**config.mk**
```make
export PLATFORM = asap7
export DESIGN_NAME = sub8_serial
export DESIGN_NICKNAME = d
export VERILOG_FILES = /design/src/rtl/sub8_serial.sv
export SDC_FILE = /design/constraint.sdc
export NUM_CORES = 1
export LEC_CHECK = 0
export ABC_AREA = 1
export ABC_CLOCK_PERIOD_IN_PS = 410
export BUFFER_PORTS_ARGS = -buffer_cell BUFx2_ASAP7_75t_R
export CORE_MARGIN = 2
export CORE_UTILIZATION = 63
export CORNER = TC
export CTS_CLUSTER_DIAMETER = 20
export DETAILED_ROUTE_END_ITERATION = 7
export PLACE_DENSITY = 0.87
export SKIP_CTS_REPAIR_TIMING = 1
export SLEW_MARGIN = 20
export SYNTH_ARGS = -nofsm -noshare
export SYNTH_HDL_FRONTEND = slang
export SYNTH_SLANG_ARGS = --single-unit
```
**constraint.sdc**
```tcl
# times in ps, capacitances in fF
create_clock -name clock -period 410 [get_ports clock]
set_input_delay 82 -clock clock [delete_from_list [all_inputs] [get_ports clock]]
set_output_delay 82 -clock clock [all_outputs]
set_load 2 [all_outputs]
```
**src/rtl/sub8_serial.sv**
```systemverilog
// Bit-serial LSB-first subtractor: out = in0 - in1 mod 2^WIDTH, with unsigned borrow-out.
// One operation at a time under a start/busy/done handshake (IDLE -> RUN -> DONE -> IDLE).
module sub8_serial #(
    parameter int unsigned WIDTH = 8
) (
    input  logic             clock,
    input  logic             reset_n,
    input  logic             start,
    input  logic [WIDTH-1:0] in0,
    input  logic [WIDTH-1:0] in1,
    output logic             busy,
    output logic             done,
    output logic [WIDTH-1:0] out,
    output logic             borrow
);

    localparam int unsigned CntW = $clog2(WIDTH);
    localparam logic [CntW-1:0] LastCnt = CntW'(WIDTH - 1);

    typedef enum logic [1:0] {
        StIdle,
        StRun,
        StDone
    } state_e;

    state_e            state_q, state_d;
    logic [WIDTH-1:0]  a_q, a_d;
    logic [WIDTH-1:0]  b_q, b_d;
    logic [WIDTH-1:0]  res_q, res_d;
    logic [WIDTH-1:0]  out_q, out_d;
    logic              br_q, br_d;
    logic              borrow_q, borrow_d;
    logic [CntW-1:0]   cnt_q, cnt_d;

    logic              diff_bit;
    logic              br_next;
    logic [WIDTH-1:0]  res_shifted;

    // Full-subtractor on the current LSBs of the operand shift registers.
    assign diff_bit    = a_q[0] ^ b_q[0] ^ br_q;
    assign br_next     = (~a_q[0] & b_q[0]) | (~(a_q[0] ^ b_q[0]) & br_q);
    assign res_shifted = {diff_bit, res_q[WIDTH-1:1]};

    always_comb begin
        state_d  = state_q;
        a_d      = a_q;
        b_d      = b_q;
        res_d    = res_q;
        out_d    = out_q;
        br_d     = br_q;
        borrow_d = borrow_q;
        cnt_d    = cnt_q;
        unique case (state_q)
            StIdle: begin
                if (start) begin
                    a_d     = in0;
                    b_d     = in1;
                    br_d    = 1'b0;
                    cnt_d   = '0;
                    state_d = StRun;
                end
            end
            StRun: begin
                a_d   = a_q >> 1;
                b_d   = b_q >> 1;
                res_d = res_shifted;
                br_d  = br_next;
                cnt_d = cnt_q + CntW'(1);
                if (cnt_q == LastCnt) begin
                    out_d    = res_shifted;
                    borrow_d = br_next;
                    state_d  = StDone;
                end
            end
            StDone: begin
                state_d = StIdle;
            end
            default: begin
                state_d = StIdle;
            end
        endcase
    end

    always_ff @(posedge clock or negedge reset_n) begin
        if (!reset_n) begin
            state_q  <= StIdle;
            a_q      <= '0;
            b_q      <= '0;
            res_q    <= '0;
            out_q    <= '0;
            br_q     <= 1'b0;
            borrow_q <= 1'b0;
            cnt_q    <= '0;
        end else begin
            state_q  <= state_d;
            a_q      <= a_d;
            b_q      <= b_d;
            res_q    <= res_d;
            out_q    <= out_d;
            br_q     <= br_d;
            borrow_q <= borrow_d;
            cnt_q    <= cnt_d;
        end
    end

    assign busy   = (state_q == StRun);
    assign done   = (state_q == StDone);
    assign out    = out_q;
    assign borrow = borrow_q;

endmodule

```
# Word level (Yosys, flattened, before mapping)
# Index checks and enable logic that the tools add are counted.
word_totals:
  ff_bits: 39
  latchBits: 0
  mem_bits_rw: 0
  memories: 0
  output_inout_bits: 11
  mem_bits_ro: 0
op_classes:
  eq_ne: 5
  mux: 11
  n_div: 0
  bitwise_logic: 7
  addsub: 1
  mul: 0
  shifts: 0
  reduce_logical: 5
  order_cmp: 0
op_table:
  columns: ["cell", "count"]
  rows:
  - ["$pmux W8 S2", 2]
  - ["$mux W8", 2]
  - ["$pmux W3 S2", 1]
  - ["$reduce_and A2 Y1", 3]
  - ["$mux W2", 2]
  - ["$pmux W2 S2", 1]
  - ["$add A3 B1 Y3 const B", 1]
  - ["$eq A3 B3 Y1 const B", 1]
  - ["$mux W3", 1]
  - ["$and A1 B1 Y1", 2]
  - ["$eq A2 B1 Y1 const B", 1]
  - ["$eq A2 B2 Y1 const B", 1]
  - ["$logic_not A2 Y1", 1]
  - ["$ne A2 B1 Y1 const B", 1]
  - ["$ne A2 B2 Y1 const B", 1]
  - ["$not A1 Y1", 2]
  - ["$pmux W1 S2", 1]
  - ["$reduce_bool A2 Y1", 1]
  - ["$xor A1 B1 Y1", 2]
  - ["$mux W1", 1]
  - ["$or A1 B1 Y1", 1]

# Depth between registers and ports, before layout
# Gate-level depths: netlist of the first run.
depth:
  ltp_word: 5
  mapped_depth: 7

# Worst setup path after synthesis of the first run
# Ideal clock, no wire load.
synth_path:
  path_kind: "register to output"
  startpoint: "register state_q[1]"
  endpoint: "output port busy"
  setup_slack_ps: 169.2
  required_time_ps: 328.0
  arrival_ps: 158.8
  stages_incl_launch_ff: 5
  path_cell_list: "DFFASRHQNx1 BUFx6f INVx6 NOR2x1 BUFx3"
synth_between:
  elab_chain_cells: 1
synth_rtl:
  columns: ["element", "line", "rtl"]
  rows:
  - ["start: declaration", "26", "state_e state_q, state_d;"]
  - ["start signal: assignment", "86", "state_q <= StIdle;"]
  - ["start signal: assignment", "95", "state_q <= state_d;"]
  - ["$eq A2 B1 Y1", "106", "assign busy = (state_q == StRun);"]
  - ["end: declaration", "11", "output logic busy,"]
# Every way passes these cells.

# Worst setup path after layout of the first run
# Same ends and word-level chain as after synthesis.

==> results_dict.tcl, run 1 <==
set metrics [dict create \
    cts.clk_slew.worst_paths_ps 36 \
    wl_microns 517 \
    grt_max_degree 40 \
    p_leak_nw 21.2 \
    clkLatencyLatePin_ps 55 \
    globalplace.congestion 0.548 \
    hold_viol_final 0 \
    rows 25 \
    grt_use_total_pct 5.45 \
    start_util_pct 67.6 \
    synth_area_sq_um 32.3 \
    crit_buf_inv 2 \
    worst-path-max-fanout 16 \
    drive_gt1_share_pct 15.6 \
    grt_pass1_vias 1885 \
    portBuffers 29 \
    crit_required_ps 328 \
    dr.pass1.iters 2 \
    power_per_cell_area_nw_per_um2 16300 \
    cpLargestDelayFamily "flip-flops" \
    syn_avg_cell_area_sq_um 0.143 \
    setup_tns_ps 0 \
    status "completed" \
    h-tree-depth 2 \
    viasPerCell 5.80 \
    max_clock_freq_mhz 3070 \
    path_cells "INVx6 -> NOR2x1 -> BUFx2" \
    cts-buffers-inserted 5 \
    ir_drop_uv 5200 \
    start_kind "flop" \
    drt_iter0_drc 59 \
    coreArea_sq_um 47.7 \
    die_height_microns 11.2 \
    grt_pass1_wl_microns 883 \
    tightest_slew_ps 171 \
    slowest_delay_ps 97 \
    overflow 0 \
    setup.worst_path.class "flop to output port" \
    clock-sinks 38 \
    fin_crit_sh_pct 79.4 \
    min_path_type "input port to flop" \
    ant_nets 0 \
    worstSetupEndpointType "output port" \
    critPathArrivalTime_ps 244 \
    placed_area_sq_um 36.5 \
    period_needed_ps 326 \
    final_max_slew_viol_count 0 \
    num_vias 1967 \
    num-nets-final 308 \
    finClkSkew_ps 5.08 \
    top_level_ports 30 \
    yosysUniqueCellTypes 20 \
    cap_violations 0 \
    antenna_cells 0 \
    tritoncts "built" \
    synth_seq_area_share_pct 44.6 \
    ctsLongestPathBuffers 2 \
    syn_inst 225 \
    ys_warn_count 1 \
    post_drt_wl_per_cell_microns 1.53 \
    area_delta_synth_final_pct 15.7 \
    root_buffer "BUFx2" \
    cp_slowest_cell "DFFASRHQNx1" \
    design_area_sq_um 37.3 \
    finalSetupViolCount 0 \
    dieWidth_microns 11.2 \
    fillCellCount 235 \
    rsz0062_at_grt "no" \
    die_area_sq_um 124 \
    drc 0 \
    dp_hpwl_microns 379 \
    relSlewSlack_pct 46.4 \
    yosys_register_bits 38 \
]
## registers in the layout (all words and copies together) (netlist names)
register,flops
state_q,2
b_q,8
borrow,1
res_q,7
cnt_q,3
out,8
br_q,1
a_q,8
## per-layer routing
metal	wire [microns]	vias to the layer above	global-route usage [%]
M7	0	-	0
M4	46	23	2.37
M6	0	0	0
M3	246	96	10.4
M5	20	0	1.83
M2	204	1073	12.0
M1	-	775	-
## synth_stat cells
| cell | count | area (sq um) |
|---|---|---|
| NOR2x1 | 40 | 3.50 |
| AO21x1 | 8 | 0.700 |
| AND3x1 | 1 | 0.0875 |
| FAx1 | 1 | 0.204 |
| TIEHIx1 | 1 | 0.0437 |
| OAI22x1 | 2 | 0.292 |
| DFFASRHQNx1 | 38 | 14.4 |
| INVx2 | 1 | 0.0583 |
| AOI21x1 | 15 | 1.75 |
| XNOR2x2 | 1 | 0.160 |
| NAND2x1 | 30 | 2.62 |
| NOR3x1 | 15 | 2.41 |
| BUFx2 | 6 | 0.437 |
| NAND3x1 | 9 | 1.44 |
| BUFx3 | 4 | 0.350 |
| INVx6 | 1 | 0.117 |
| BUFx6f | 4 | 0.583 |
| OA21x2 | 1 | 0.102 |
| OAI21x1 | 13 | 1.52 |
| INVx1 | 34 | 1.49 |
## cell usage in the layout (no fill, tap or decap), types with 2 or more instances in the layout
cell type,netlist,routed
DFFASRHQNx1,38,38
OAI22x1,2,2
AO21x1,8,8
TIEHIx1,1,38
BUFx3,4,3
NOR3x1,15,15
NAND3x1,9,9
NOR2x1,40,40
BUFx2,6,34
AOI21x1,15,15
OAI21x1,13,13
BUFx10,0,2
NAND2x1,30,30
INVx1,34,34
## cell type report
| class | instances | area, sq um | area share, % |
|---|---|---|---|
| clock inverter | 1 | 0.0729 | 0.195 |
| inverter | 36 | 1.66 | 4.45 |
| sequential | 38 | 14.4 | 38.6 |
| timing repair buffer | 33 | 2.52 | 6.76 |
| tie | 38 | 1.66 | 4.45 |
| multi-input combinational | 136 | 14.8 | 39.6 |
| tap | 50 | 1.46 | 3.90 |
| clock buffer | 7 | 0.773 | 2.07 |
## worst min-delay path, cell delays in order
cell and delay (ps):
BUFx2 16, NAND2x1 12, OAI21x1 8
## cell families after synthesis
logic type / share of synthesized area (%)
xor gates and xnor gates: 0.497
buffers and inverters: 9.40
other: 0.136
adders and majority gates: 0.633
and+or+nand+nor: 31.2
DFF: 44.6
AOI/OAI and AO/OA: 13.5
## through the flow
step | util [%] | instances | hold WS (ps) | setup WS [ps] | power [mW]
floorplan | - | 262 | 54.2 | 169 | 0.508
global placement | 76.4 | 331 | 55.4 | 135 | 0.535
detailed placement | 76.4 | 331 | 56.6 | 126 | 0.540
CTS | 78.2 | 339 | 42.3 | 83.5 | 0.610
global route | 78.2 | 339 | 39.7 | 74.5 | 0.632
finish | 78.2 | 339 | 43.8 | 84.3 | 0.607
## where the power goes
group | switching, mW | internal (mW) | total (mW)
Sequential | 0.0386 | 0.176 | 0.215
Combinational | 0.203 | 0.118 | 0.321
Clock | 0.0377 | 0.0338 | 0.0714
## path summary, 6_finish.rpt
check / from / slack (ps) / cells past startpoint / endpoint
max: state_q[1] / 84 / 3 / busy
min reg2reg: br_q / 54 / 1 / br_q
min: in0[7] / 44 / 3 / a_q[7]
max in group asynchronous: reset_n / 323 / 1 / b_q[4]
max reg2reg: state_q[1] / 121 / 5 / a_q[4]
min in group asynchronous: reset_n / 53 / 1 / res_q[2]
(Power assumes the default switching activity.)
==> run 2: changes to the inputs <==
--- a/config.mk
+++ b/config.mk
@@ -5,15 +5,15 @@
 export SDC_FILE = /design/constraint.sdc
 export NUM_CORES = 1
 export LEC_CHECK = 0
-export ABC_AREA = 1
-export ABC_CLOCK_PERIOD_IN_PS = 410
+export ABC_AREA = 0
+export ABC_CLOCK_PERIOD_IN_PS = 300
 export BUFFER_PORTS_ARGS = -buffer_cell BUFx2_ASAP7_75t_R
 export CORE_MARGIN = 2
-export CORE_UTILIZATION = 63
+export CORE_UTILIZATION = 57
 export CORNER = TC
 export CTS_CLUSTER_DIAMETER = 20
 export DETAILED_ROUTE_END_ITERATION = 7
-export PLACE_DENSITY = 0.87
+export PLACE_DENSITY = 0.81
 export SKIP_CTS_REPAIR_TIMING = 1
 export SLEW_MARGIN = 20
 export SYNTH_ARGS = -nofsm -noshare
==> constraint.sdc (replaced) <==
# times in ps, capacitances in fF
create_clock -name clock -period 300 [get_ports clock]
set_input_delay 60 -clock clock [delete_from_list [all_inputs] [get_ports clock]]
set_output_delay 60 -clock clock [all_outputs]
set_load 2 [all_outputs]
==> results_dict.tcl, run 2 <==
set metrics [dict create \
    top_level_ports 30 \
    synth_seq_area_share_pct 53.1 \
    start_kind "flop" \
    crit_buf_inv 3 \
    tightest_slew_ps 163 \
    finalSetupViolCount 0 \
    fin_ws_ps 5.10 \
    status "completed" \
    root_buffer "BUFx2" \
    synth_area_sq_um 27.1 \
    ys_warn_count 1 \
    max_clock_freq_mhz 3390 \
    r2r-start "state_q[0]" \
    cp_slowest_cell "DFFASRHQNx1" \
    final_max_slew_viol_count 0 \
    reg2reg_to "out[7]" \
    syn_avg_cell_area_sq_um 0.152 \
    cts.clk_slew.worst_paths_ps 35 \
    cpLargestDelayFamily "buffers and inverters" \
    critPathLaunch "state_q[0]" \
    p_total_mw 0.837 \
    crit_required_ps 240 \
    start_util_pct 61.5 \
    async_reset_ff_share_pct 100 \
    endpoint "busy" \
    power_per_cell_area_nw_per_um2 25000 \
    relSlewSlack_pct 49.1 \
    path_cells "INVx4 -> NAND2x2 -> INVx5 -> BUFx2" \
    num-nets-final 276 \
    globalplace.congestion 0.509 \
    clock-sinks 38 \
    ctsLongestPathBuffers 2 \
    yosys-top-cells-count "DFFASRHQNx1 (38), INVx1 (27), AOI21x1 (20)" \
    r2r_setup_slack_ps 26 \
    slowest_delay_ps 74 \
    grt_pass1_wl_microns 768 \
    yosysMostFrequentCell "DFFASRHQNx1" \
    hold_viol_final 0 \
    dp_slack_ps 29.3 \
    worstSetupEndpointType "output port" \
    final-instance-count-excl-fill 305 \
    drc 0 \
    dp_hpwl_microns 339 \
    worst-path-max-fanout 19 \
    cap_violations 0 \
    period_needed_ps 295 \
    min_path_type "input port to asynchronous set/reset pin" \
    portBuffers 29 \
    drt_iter0_drc 47 \
    die_height_microns 10.9 \
    viasPerCell 6.08 \
    yosysUniqueCellTypes 25 \
    synth_largest_area_cell "DFFASRHQNx1" \
    placedCellCount 288 \
    rsz0062_at_grt "yes" \
    tritoncts "built" \
    synthTopCellsByArea "DFFASRHQNx1 (53%), AOI21x1 (8.6%), OA211x2 (6.0%)" \
    finClkSkew_ps 4.96 \
    reg2reg_depth 6 \
    die_area_sq_um 119 \
    syn_inst 178 \
    coreArea_sq_um 44.1 \
    antenna_cells 0 \
    grt_max_degree 39 \
    path_depth 4 \
    dieWidth_microns 10.9 \
    ant_nets 0 \
    critPathArrivalTime_ps 235 \
    post_drt_wl_per_cell_microns 1.52 \
    clkLatencyLatePin_ps 52 \
    wl_microns 464 \
    synth.top_cell.area_share_pct 53.1 \
    most-common-layout-cells "DFFASRHQNx1 (38), TIEHIx1 (38), BUFx2 (35), INVx1 (27), AOI21x1 (20)" \
    p_leak_nw 20.9 \
    rows 24 \
    h-tree-depth 2 \
    num_vias 1855 \
    setup.worst_path.class "flop to output port" \
    yosys_register_bits 38 \
    area_delta_synth_final_pct 23.2 \
    drive_gt1_share_pct 33.9 \
    grt_use_total_pct 4.82 \
    cts-buffers-inserted 5 \
    dr.pass1.iters 2 \
    fin_crit_sh_pct 98.3 \
    ir_drop_uv 5250 \
    fillCellCount 253 \
    synth_ff_type "DFFASRHQNx1" \
    overflow 0 \
    grt_pass1_vias 1689 \
]
==> run 2: kinds of logic after synthesis <==
kind of cell,after synthesis,share of synthesized area [%]
buf+inv,39,8.54
other cells,1,0.161
flops,38,53.1
fa+ha+maj,1,0.752
compound gates,58,23.8
simple gates,41,13.7
==> run 2: how the worst min path moves through the flow <==
| stage | from | endpoint | slack [ps] | depth (start not counted) |
|---|---|---|---|---|
| 6_report | reset_n | out[4] | 33 | 1 |
| 5_1_grt | reset_n | out[6] | 35 | 1 |
| 4_1_cts | reset_n | out[5] | 35 | 1 |
| 3_5_place_dp | out[7] | out[7] | 57 | 1 |
| 3_3_place_gp | out[7] | out[7] | 56 | 1 |
| 2_1_floorplan | reset_n | a_q[0] | 39 | 0 |
==> run 2: layer usage <==
layer | track usage (%) | routed length, microns
M4 | 2.39 | 53
M6 | 0 | 0
M5 | 1.98 | 19
M3 | 9.17 | 221
M2 | 10.1 | 168
M7 | 0 | 0
==> run 2: area by class of cell <==
type / count / area [sq um] / area share, %
sequential: 38 / 14.4 / 43.1
multi-input combinational: 100 / 10.4 / 31.0
timing repair buffer: 43 / 3.34 / 9.99
tap: 48 / 1.40 / 4.19
inverter: 30 / 1.43 / 4.28
tie: 38 / 1.66 / 4.97
clock buffer: 8 / 0.816 / 2.44
==> run 2: where the power goes <==
group / internal [mW] / total, mW / switching [mW]
Clock: 0.0453 / 0.0918 / 0.0466
Combinational: 0.217 / 0.428 / 0.211
Sequential: 0.259 / 0.317 / 0.0580
Total: 0.522 / 0.837 / 0.315
==> run 2: per-stage QoR <==
stage	area, sq um	utilization, %	hold WS (ps)	setup TNS (ps)
final	33.4	75.8	32.6	0
after global routing	33.4	75.8	34.8	-3.87
after CTS	32.6	73.9	34.6	-31.8
after detailed placement	31.8	72.1	57.0	0
after global placement	31.8	72.1	56.3	0
after floorplan	28.8	-	38.8	0
==> run 3: changes to the inputs <==
--- a/config.mk
+++ b/config.mk
@@ -7,13 +7,15 @@
 export LEC_CHECK = 0
 export ABC_AREA = 0
 export ABC_CLOCK_PERIOD_IN_PS = 300
-export BUFFER_PORTS_ARGS = -buffer_cell BUFx2_ASAP7_75t_R
+export CORE_ASPECT_RATIO = 0.5
 export CORE_MARGIN = 2
-export CORE_UTILIZATION = 57
+export CORE_UTILIZATION = 62
 export CORNER = TC
 export CTS_CLUSTER_DIAMETER = 20
 export DETAILED_ROUTE_END_ITERATION = 7
-export PLACE_DENSITY = 0.81
+export DONT_BUFFER_PORTS = 1
+export GPL_TIMING_DRIVEN = 0
+export PLACE_DENSITY = 0.8
 export SKIP_CTS_REPAIR_TIMING = 1
 export SLEW_MARGIN = 20
 export SYNTH_ARGS = -nofsm -noshare
==> results_dict.tcl, run 3 (synthesis results as in run 2) <==
set metrics [dict create \
    tightest_slew_ps 167 \
    use_m3_pct 10.0 \
    portBuffers 0 \
    crit_required_ps 240 \
    coreArea_sq_um 40.1 \
    relSlewSlack_pct 47.7 \
    busiest_layer "M2" \
    cpLargestDelayFamily "flip-flops" \
    cts.clk_slew.worst_paths_ps 35 \
    cts-buffers-inserted 5 \
    power_per_cell_area_nw_per_um2 25700 \
    clkLatencyLatePin_ps 53 \
    m3_length_microns 232 \
    design_area_sq_um 30.5 \
    dp_hpwl_microns 366 \
    ir_drop_uv 7350 \
    ctsLongestPathBuffers 2 \
    top_level_ports 30 \
    reg2reg_depth 5 \
    placed_area_sq_um 29.7 \
    reg2reg_to "a_q[3]" \
    overflow 0 \
    dr.pass1.iters 3 \
    globalplace.congestion 0.555 \
    grt_pass1_vias 1644 \
    drt_iter0_drc 18 \
    clock-sinks 38 \
    root_buffer "BUFx2" \
    rsz0062_at_grt "no" \
    p_leak_nw 18.6 \
    drc 0 \
    path_cells "INVx2 -> BUFx2 -> AND2x2" \
    setup.worst_path.class "flop to output port" \
    slowest_delay_ps 76 \
    hold_ws_ps 23.0 \
    hold_start "in1[4]" \
    start_util_pct 67.6 \
    grt_max_degree 39 \
    max_clock_freq_mhz 3450 \
    tritoncts "built" \
    cp_slowest_cell "DFFASRHQNx1" \
    ant_nets 0 \
    viasPerCell 6.91 \
    final_core_util_pct 76.0 \
    status "completed" \
    die_area_sq_um 116 \
    wl_microns 499 \
    h-tree-depth 2 \
    m2_usage_pct 11.4 \
    period_needed_ps 290 \
    worstSetupEndpointType "output port" \
    drive_gt1_share_pct 24.1 \
    final_max_slew_viol_count 0 \
    use_m4_pct 3.60 \
    min_path_type "input port to flop" \
    dr_wl_m4_microns 79 \
    worst-path-max-fanout 10 \
    hold_viol_final 0 \
    antenna_cells 0 \
    grt_use_total_pct 5.34 \
    finalSetupViolCount 0 \
    area_delta_synth_final_pct 12.4 \
    start_kind "flop" \
    r2r_setup_slack_ps 40 \
    fin_crit_sh_pct 96.5 \
    crit_buf_inv 2 \
    finClkSkew_ps 4.94 \
    r2r-start "state_q[1]" \
    post_drt_wl_per_cell_microns 1.95 \
    rows 16 \
    cap_violations 0 \
    num_vias 1768 \
    most-common-layout-cells "DFFASRHQNx1 (38), TIEHIx1 (38), INVx1 (27), AOI21x1 (20)" \
    num-nets-final 244 \
    whs_path_depth 3 \
    grt_pass1_wl_microns 808 \
    m2Wirelength_microns 172 \
    hold_end "b_q[4]" \
    dieWidth_microns 13.4 \
    die_height_microns 8.68 \
    critPathArrivalTime_ps 230 \
]
run 3: cell count changes in the layout (fill, tap and decap cells not counted):
cell,previous run,this run
BUFx6f,0,1
INVx2,1,2
BUFx4f,0,1
INVx5,1,0
INVx3,0,1
BUFx2,35,12
BUFx3,14,1
BUFx12f,0,1
BUFx10,1,0
run 3: report_power, final:
part	switching (mW)	total, mW	internal (mW)
combinational	0.204	0.390	0.187
sequential	0.0579	0.317	0.259
clock	0.0479	0.0774	0.0296
total	0.309	0.785	0.475
run 3: per-stage QoR:
step,setup TNS (ps),std cells,power (mW),worst slack (ps)
6_report,0,256,0.785,10.4
3_5_place_dp,0,247,0.707,34.3
5_1_grt,0,256,0.815,0.943
4_1_cts,-0.269,254,0.781,-0.269
3_3_place_gp,0,247,0.697,36.0
2_1_floorplan,0,215,0.665,56.9
run 3: layout make-up:
| cell class | instances | area [sq um] |
|---|---|---|
| flip-flops and latches | 38 | 14.4 |
| multi-input cells | 100 | 10.4 |
| fillers | 212 | 9.64 |
| tie cells | 38 | 1.66 |
| inverters | 30 | 1.39 |
| plain buffers | 9 | 0.962 |
| well taps | 32 | 0.933 |
| clock buffers | 6 | 0.539 |
| repair buffers | 2 | 0.160 |
| clock inverters | 1 | 0.0729 |
run 3: worst max path at each step:
stage                    start  endpoint  slack [ps]  cells past startpoint
floorplan           state_q[1]    a_q[0]          57                      5
global placement    state_q[1]    a_q[3]          36                      5
finish              state_q[1]      done          10                      3
global route        state_q[1]      done         0.9                      3
CTS                 state_q[1]      done        -0.3                      3
detailed placement  state_q[1]    a_q[3]          34                      5
run 3: tightest hold or removal path, stage by stage:
cell     delay (ps)
INVx1             4
OA211x2          24
AOI21x1           8
run 3: per-layer routing:
| layer | vias up | part of all wire [%] |
|---|---|---|
| M5 | 0 | 2.8 |
| M3 | 136 | 46 |
| M7 | - | 0 |
| M2 | 972 | 34 |
| M1 | 642 | - |
| M4 | 18 | 16 |
| M6 | 0 | 0 |
